<file path="src/rtl/multicycle_core.sv">
// Multicycle MIPS-subset core (ADD/SUB/AND/OR/SRL, LW/SW, BEQ; J when MULTICYCLE_CORE_JUMP_EN is defined).
// Latency: BEQ/J 3 cycles, R-type/SW 4, LW 5, plus one cycle per memory wait state.
// Backpressure: mem_req held with stable addr/we/wdata until mem_ready; TIMEOUT wait cycles halt the core.
module multicycle_core #(
    parameter int unsigned       ADDR_W   = 32,
    parameter logic [ADDR_W-1:0] RESET_PC = '0,
    parameter int unsigned       TIMEOUT  = 16
) (
    input  logic              clk,
    input  logic              rst_n,
    output logic              mem_req,
    output logic              mem_we,
    output logic [ADDR_W-1:0] mem_addr,
    output logic [31:0]       mem_wdata,
    input  logic [31:0]       mem_rdata,
    input  logic              mem_ready,
    output logic [ADDR_W-1:0] pc_out,
    output logic              retire,
    output logic              halted,
    output logic [1:0]        err_code
);

    typedef enum logic [2:0] {FETCH, DECODE, EXEC, MEM, WB, HALT} state_t;

    localparam logic [5:0] OP_R   = 6'b000000;
    localparam logic [5:0] OP_J   = 6'b000010;
    localparam logic [5:0] OP_BEQ = 6'b000100;
    localparam logic [5:0] OP_LW  = 6'b100011;
    localparam logic [5:0] OP_SW  = 6'b101011;
    localparam logic [5:0] F_ADD  = 6'b100000;
    localparam logic [5:0] F_SUB  = 6'b100010;
    localparam logic [5:0] F_AND  = 6'b100100;
    localparam logic [5:0] F_OR   = 6'b100101;
    localparam logic [5:0] F_SRL  = 6'b000010;
    localparam logic [7:0] WAIT_LAST = 8'(TIMEOUT - 1);

    state_t            state_q, state_d;
    logic [ADDR_W-1:0] pc_q, pc_d, pc4, br_tgt;
    logic [31:0]       ir_q, ir_d, a_q, a_d, b_q, b_d, imm_q, imm_d;
    logic [31:0]       alu_q, alu_d, mdr_q, mdr_d, alu_res, pc4_w, br_sum;
    logic [7:0]        wait_q, wait_d;
    logic [1:0]        err_q, err_d;
    logic              run_q, run_d;
    logic [31:0]       rf_q [32];
    logic [31:0]       rf_d [32];
    logic              legal;

    logic [5:0] opcode, funct;
    logic [4:0] rs, rt, rd, shamt;
    assign opcode = ir_q[31:26];
    assign rs     = ir_q[25:21];
    assign rt     = ir_q[20:16];
    assign rd     = ir_q[15:11];
    assign shamt  = ir_q[10:6];
    assign funct  = ir_q[5:0];

    assign pc4    = pc_q + ADDR_W'(4);
    assign pc4_w  = 32'(pc4);
    assign br_sum = pc4_w + {imm_q[29:0], 2'b00};
    assign br_tgt = br_sum[ADDR_W-1:0];

`ifdef MULTICYCLE_CORE_JUMP_EN
    logic [31:0]       j_full;
    logic [ADDR_W-1:0] j_tgt;
    assign j_full = {pc4_w[31:28], ir_q[25:0], 2'b00};
    assign j_tgt  = j_full[ADDR_W-1:0];
`endif

    always_comb begin
        legal = 1'b0;
        case (opcode)
            OP_R:                  legal = funct inside {F_ADD, F_SUB, F_AND, F_OR, F_SRL};
            OP_LW, OP_SW, OP_BEQ:  legal = 1'b1;
`ifdef MULTICYCLE_CORE_JUMP_EN
            OP_J:                  legal = 1'b1;
`endif
            default:               legal = 1'b0;
        endcase
    end

    // Non-R opcodes reaching the ALU are LW/SW, which need rs + sext(imm).
    always_comb begin
        alu_res = a_q + imm_q;
        if (opcode == OP_R) begin
            case (funct)
                F_SUB:   alu_res = a_q - b_q;
                F_AND:   alu_res = a_q & b_q;
                F_OR:    alu_res = a_q | b_q;
                F_SRL:   alu_res = b_q >> shamt;
                default: alu_res = a_q + b_q;
            endcase
        end
    end

    always_comb begin
        state_d   = state_q;
        pc_d      = pc_q;
        ir_d      = ir_q;
        a_d       = a_q;
        b_d       = b_q;
        imm_d     = imm_q;
        alu_d     = alu_q;
        mdr_d     = mdr_q;
        wait_d    = '0;
        err_d     = err_q;
        run_d     = 1'b1;
        rf_d      = rf_q;
        mem_req   = 1'b0;
        mem_we    = 1'b0;
        mem_addr  = pc_q;
        mem_wdata = b_q;
        retire    = 1'b0;

        case (state_q)
            FETCH: begin
                mem_req = run_q;
                if (run_q && mem_ready) begin
                    ir_d    = mem_rdata;
                    state_d = DECODE;
                end
            end
            DECODE: begin
                a_d   = rf_q[rs];
                b_d   = rf_q[rt];
                imm_d = {{16{ir_q[15]}}, ir_q[15:0]};
                if (legal) begin
                    state_d = EXEC;
                end else begin
                    state_d = HALT;
                    err_d   = 2'b01;
                end
            end
            EXEC: begin
                alu_d = alu_res;
                case (opcode)
                    OP_BEQ: begin
                        retire  = 1'b1;
                        pc_d    = (a_q == b_q) ? br_tgt : pc4;
                        state_d = FETCH;
                    end
`ifdef MULTICYCLE_CORE_JUMP_EN
                    OP_J: begin
                        retire  = 1'b1;
                        pc_d    = j_tgt;
                        state_d = FETCH;
                    end
`endif
                    OP_LW, OP_SW: state_d = MEM;
                    default:      state_d = WB;
                endcase
            end
            MEM: begin
                mem_req  = 1'b1;
                mem_we   = (opcode == OP_SW);
                mem_addr = alu_q[ADDR_W-1:0];
                if (mem_ready) begin
                    if (opcode == OP_SW) begin
                        retire  = 1'b1;
                        pc_d    = pc4;
                        state_d = FETCH;
                    end else begin
                        mdr_d   = mem_rdata;
                        state_d = WB;
                    end
                end
            end
            WB: begin
                retire  = 1'b1;
                pc_d    = pc4;
                state_d = FETCH;
                if (opcode == OP_R) begin
                    if (rd != 5'd0) rf_d[rd] = alu_q;
                end else if (rt != 5'd0) begin
                    rf_d[rt] = mdr_q;
                end
            end
            default: ;
        endcase

        // Timeout overrides whatever the state wanted; the request drops next cycle.
        if (mem_req && !mem_ready) begin
            wait_d = wait_q + 8'd1;
            if (wait_q == WAIT_LAST) begin
                wait_d  = '0;
                state_d = HALT;
                err_d   = 2'b10;
            end
        end
    end

    always_ff @(posedge clk or negedge rst_n) begin
        if (!rst_n) begin
            state_q <= FETCH;
            pc_q    <= RESET_PC;
            ir_q    <= '0;
            a_q     <= '0;
            b_q     <= '0;
            imm_q   <= '0;
            alu_q   <= '0;
            mdr_q   <= '0;
            wait_q  <= '0;
            err_q   <= 2'b00;
            run_q   <= 1'b0;
        end else begin
            state_q <= state_d;
            pc_q    <= pc_d;
            ir_q    <= ir_d;
            a_q     <= a_d;
            b_q     <= b_d;
            imm_q   <= imm_d;
            alu_q   <= alu_d;
            mdr_q   <= mdr_d;
            wait_q  <= wait_d;
            err_q   <= err_d;
            run_q   <= run_d;
        end
    end

    always_ff @(posedge clk or negedge rst_n) begin
        if (!rst_n) begin
            for (int i = 0; i < 32; i++) rf_q[i] <= '0;
        end else begin
            for (int i = 0; i < 32; i++) rf_q[i] <= rf_d[i];
        end
    end

    assign pc_out   = pc_q;
    assign halted   = (state_q == HALT);
    assign err_code = err_q;

endmodule

</file>
<file path="config.mk">
export PLATFORM = ihp-sg13g2
export DESIGN_NAME = multicycle_core
export DESIGN_NICKNAME = d
export VERILOG_FILES = /design/src/rtl/multicycle_core.sv
export SDC_FILE = /design/constraint.sdc
export NUM_CORES = 2
export LEC_CHECK = 0
export BUFFER_PORTS_ARGS = -buffer_cell sg13g2_buf_4
export CORE_AREA = 18 18 713 716
export CTS_BUF_LIST = sg13g2_buf_4 sg13g2_buf_8 sg13g2_buf_16
export DETAILED_ROUTE_END_ITERATION = 10
export DIE_AREA = 0 0 731 734
export PLACE_DENSITY_LB_ADDON = 0.25
export SLEW_MARGIN = 20
export SYNTH_ARGS = -nofsm -noshare
export SYNTH_HDL_FRONTEND = slang
export SYNTH_SLANG_ARGS = --single-unit
</file>
<file path="constraint.sdc">
create_clock -name clk -period 2.7 [get_ports clk]
set_input_delay 0.81 -clock clk [delete_from_list [all_inputs] [get_ports clk]]
set_output_delay 0.81 -clock clk [all_outputs]
set_load 0.005 [all_outputs]
</file>
# Word level (Yosys, flattened, before mapping)
# Index checks and enable logic that the tools add are counted.
# classes
addsub,6
n_lt_le_gt_ge,5
eq_ne,19
shift,1
muxes,44
n_bitwise,6
n_reduce_logical,18
# op_table
cell,n
$mux 1024,3
$bwmux 1024,2
$mux 32,12
$bmux 32 s5,2
$demux 32 s5,2
$pmux 32 s4,1
$add 32x32->32,3
$pmux 32 s3,1
$eq 6x6->1 const B,6
$add 32x3->32 const B,1
$and 32x32->32,1
$eq 32x32->1,1
$or 32x32->32,1
$shr 32x5->32,1
$sub 32x32->32,1
$ge 6x6->1 const B,3
$mux 3,6
$not 5->6,3
$mux 8,2
$pmux 3 s5,1
$reduce_bool 5->1,3
$lt 6x1->1 const B,2
$add 8x1->8 const B,1
$eq 8x4->1 const B,1
other kinds (24),39
# word_totals
reg_bits,1246
inputBits,35

# Depth between registers and ports, before layout
# logic_depth
word_depth,8
mapped_depth,20

# Worst setup path before layout
# OpenSTA, ideal clock, no wires.
# synth_timing
kind,register -> register
from,"register pc_q[4], in the netlist pc_out[4]"
to,"register pc_q[30], in the netlist pc_out[30]"
setup_time_ns,0.123
arrival_time_ns,2.303
required_ns,2.577
slack_ns,0.274
path_stages_with_launch,21
path_buffers,7
cell_sequence,dfrbpq_1 buf_16 and3_1 buf_8 a221oi_1 buf_4 a221oi_1 nor4_2 a221oi_1 buf_4 o21ai_1 a22oi_1 buf_2 o21ai_1 buf_8 a21o_1 buf_4 or4_1 a221oi_1 o21ai_1 xnor2_1
# synth_between
elab_chain_len,5
# synth_rtl
item,line_no,text
from (decl),38,"logic [ADDR_W-1:0] pc_q, pc_d, pc4, br_tgt;"
from (signal assigned),206,pc_q <= pc_d;
$add 32x3->32 (*),57,assign pc4 = pc_q + ADDR_W'(4);
$add 32x32->32,59,"assign br_sum = pc4_w + {imm_q[29:0], 2'b00};"
$mux 32,138,pc_d = (a_q == b_q) ? br_tgt : pc4;
$mux 32,135,case (opcode)
$pmux 32 s3 (*),114,case (state_q)
# Every way passes the cells marked *; elsewhere a longest branch is shown, timed or not. The select of a mux whose other input is x is not followed.
# A chain may end at the register's enable or synchronous reset.

# Worst setup path after layout
# layout_timing
from,"register pc_q[3], in the netlist pc_out[3]"
to,"register pc_q[30], in the netlist pc_out[30]"
# The elaborated chain is that of the path after synthesis.

==> flow_metrics.env <==
export IMPL_muxShareOfSynthArea_pct=17.4
export IMPL_drt_pass1_iter_count=5
export IMPL_worstSetupEndpointType="flip-flop"
export IMPL_cp_data_arrival_time_ns=2.97
export IMPL_violations="max-fanout violations"
export IMPL_hold_class="reg -> reg"
export IMPL_irDropWorstVdd_uv=31000
export IMPL_synthXorXnorAreaFrac_pct=1.74
export IMPL_drt_iter0_markers=8494
export IMPL_slew_headroom_pct=49.8
export IMPL_status="complete, but fails checks"
export IMPL_synth_cell_types=40
export IMPL_die_h_um=734
export IMPL_place_congestion=0.575
export IMPL_yosys_top_cells_count="o21ai_1, nand2_1, dfrbpq_1, buf_1, a22oi_1"
export IMPL_synth_compound_area_share_pct=19.9
export IMPL_tns_ns=0
export IMPL_tap_cells=0
export IMPL_grt_overflow=0
export IMPL_drive_above_1_share_pct=10.4
export IMPL_synth_largest_area_cell="dfrbpq_1"
export IMPL_initial_core_util_pct=29.9
export IMPL_r2r_slack_ns=0.06
export IMPL_slew_violations=0
export IMPL_gr_usage_all_layers_pct=12.3
export IMPL_p_leak_nw=20900
export IMPL_cts_buffers=201
export IMPL_gr_usage_metal4_pct=1.26
export IMPL_grt_pass1_vias=75485
export IMPL_power_mw=42.2
export IMPL_metal2_usage_pct=27.6
export IMPL_cts_root_buf="buf_16"
export IMPL_yosys_top_cells_area="dfrbpq_1, mux4_1, o21ai_1"
export IMPL_clk_pin_slew_worst_paths_ns=0.02
export IMPL_criticalPathCategory="reg -> reg"
export IMPL_drc=0
export IMPL_yosysMostFrequentCell="o21ai_1"
export IMPL_rows=184
export IMPL_vias=80613
export IMPL_avgViaCountPerCell=8.33
export IMPL_worst_ep_required_time_ns=3.04
export IMPL_setup_viol=0
export IMPL_ios=137
export IMPL_fin_crit_ns=2.64
export IMPL_seq_area_frac_synth_pct=41.1
export IMPL_core_area_um2=483000
export IMPL_antenna_found_initial=4
export IMPL_worst_slew_pin_slew_ns=1.26
export IMPL_final_nets=9702
export IMPL_clk_path_buf_depth=4
export IMPL_hpwl_um=423000
export IMPL_skew_ns=0.0163
export IMPL_synth_comb_area_leader="compound AO/OA/AOI/OAI gates"
export IMPL_drv_cap=0
export IMPL_yosysWarnings=1
export IMPL_cp_start_kind="flip-flop"
export IMPL_clock_sinks=1212
export IMPL_clk_latency_ns=0.46
export IMPL_grt_busiest_layer="Metal2"
export IMPL_grt_pass1_wl_um=722000
export IMPL_io_buffers=134
export IMPL_grt_setup_unrepaired="yes"
export IMPL_synthCells=8683
export IMPL_metal3_usage_pct=20.8
export IMPL_synthFlopType="dfrbpq_1"
export IMPL_htree_levels=5
export IMPL_worstPathMaxFanout=7
export IMPL_fin_crit_sh_pct=97.6
export IMPL_yosys_area_share_simple_pct=11.8
export IMPL_die_area_um2=537000
export IMPL_grt_max_degree=17
export IMPL_postCtsHoldBufs=0
export IMPL_drv_fanout=2
export IMPL_synth_seq_cells=1212
export IMPL_fmax_mhz=379
export IMPL_ant_nets=0
export IMPL_synth_top_area_share_pct=41.1
export IMPL_power_density_nw_per_um2=258
export IMPL_wl_um=535000
export IMPL_chipWidth_um=731
export IMPL_cts_tree="done"
export IMPL_areaGrowthSynthToFinish_pct=13.0
export IMPL_syn_area_um2=144000
export IMPL_routedWlPerCell_um=55.3
export IMPL_avgSynthCellArea_um2=16.6
export IMPL_hold_viol_final=0
[metrics by stage]
stage / util (%) / setup WS (ns) / cells / hold slack, ns / instance area (um2)
4_1_cts: 33.7 / 0.0114 / 9642 / 0.295 / 163000
3_3_place_gp: 31.7 / -0.166 / 9428 / 0.281 / 153000
5_1_grt: 33.8 / -0.106 / 9677 / 0.308 / 163000
2_1_floorplan: - / 0.274 / 8684 / 0.272 / 144000
6_report: 33.8 / 0.0646 / 9677 / 0.294 / 163000
3_5_place_dp: 31.7 / -0.0763 / 9428 / 0.288 / 153000
[registers in the layout, indices dropped and copies added, names as in the netlist]
register,flops
imm_q,16
alu_q,32
rf_q,992
pc_out,30
run_q,1
state_q,3
wait_q,8
ir_q,32
err_code,2
mdr_q,32
mem_wdata,32
a_q,32
[cells by family (layout without fill, tap and decap cells)]
kind of cell | after synthesis | in the layout
AO/OA/AOI/OAI | 2859 | 2859
XOR/XNOR | 173 | 173
buffers and inverters | 1475 | 2467
flip-flops | 1212 | 1212
multiplexers | 823 | 823
other | 2 | 4
AND/OR/NAND/NOR | 2139 | 2139
[area by class of cell]
| cell class | count | area [um2] |
|---|---|---|
| Antenna cell | 1 | 5.44 |
| Clock buffer | 209 | 9480 |
| Clock inverter | 3 | 18.1 |
| Fill cell | 30976 | 320000 |
| Inverter | 130 | 717 |
| Multi-Input combinational cell | 5994 | 73600 |
| Sequential cell | 1212 | 59400 |
| Tie cell | 3 | 21.8 |
| Timing Repair Buffer | 2125 | 20000 |
[path summary, 6_finish.rpt]
kind                       startpoint         end  cells after the start
min in group asynchronous       rst_n   rf_q[160]                      2
max                         pc_out[3]  pc_out[30]                     17
min reg2reg                 wait_q[0]   wait_q[0]                      1
max in group asynchronous       rst_n    rf_q[42]                      5
max reg2reg                 pc_out[3]  pc_out[30]                     17
min                         wait_q[0]   wait_q[0]                      1
[placed cells by master, fill, tap and decap left out, drive strengths merged, types with 107 or more instances in the layout]
master and n:
xnor2 124, a21oi 255, o21ai 1339, nor3 107, a221oi 111, nand2 1292, dfrbpq 1212, mux4 511
a22oi 1113, nor2 267, mux2 312, inv 133, buf 2334
[where the power goes]
group / internal, mW / total [mW] / switching [mW]
Sequential: 24.3 / 24.3 / 0.000346
Clock: 11.3 / 17.5 / 6.18
Combinational: 0.0883 / 0.398 / 0.309
Total: 35.7 / 42.2 / 6.49
[layer usage]
metal	part of all wire [%]	wire length, um	vias up
Metal1	-	-	35144
Metal2	43	232000	39879
Metal3	46	249000	5318
Metal4	9.2	49000	272
Metal5	1.0	5590	-
[repair_timing]
item,CTS,global route
cloned,0,0
pin swaps,6,53
endpoints found under the setup margin,29,134
resized for setup,13,52
setup buffers,2,34
[critical path: stages, from the launching register on]
cell      delay [ns]
dfrbpq_2        0.22
buf_1           0.10
nand3_1         0.17
mux2_1          0.16
a21oi_1         0.09
nand4_1         0.15
a221oi_1        0.23
buf_2           0.15
o21ai_1         0.11
nand4_1         0.10
buf_2           0.11
a22oi_1         0.07
buf_2           0.13
a21o_2          0.17
or4_1           0.21
a221oi_1        0.16
o21ai_1         0.10
xnor2_1         0.10
Note: power is estimated with default switching activity, not from simulation.
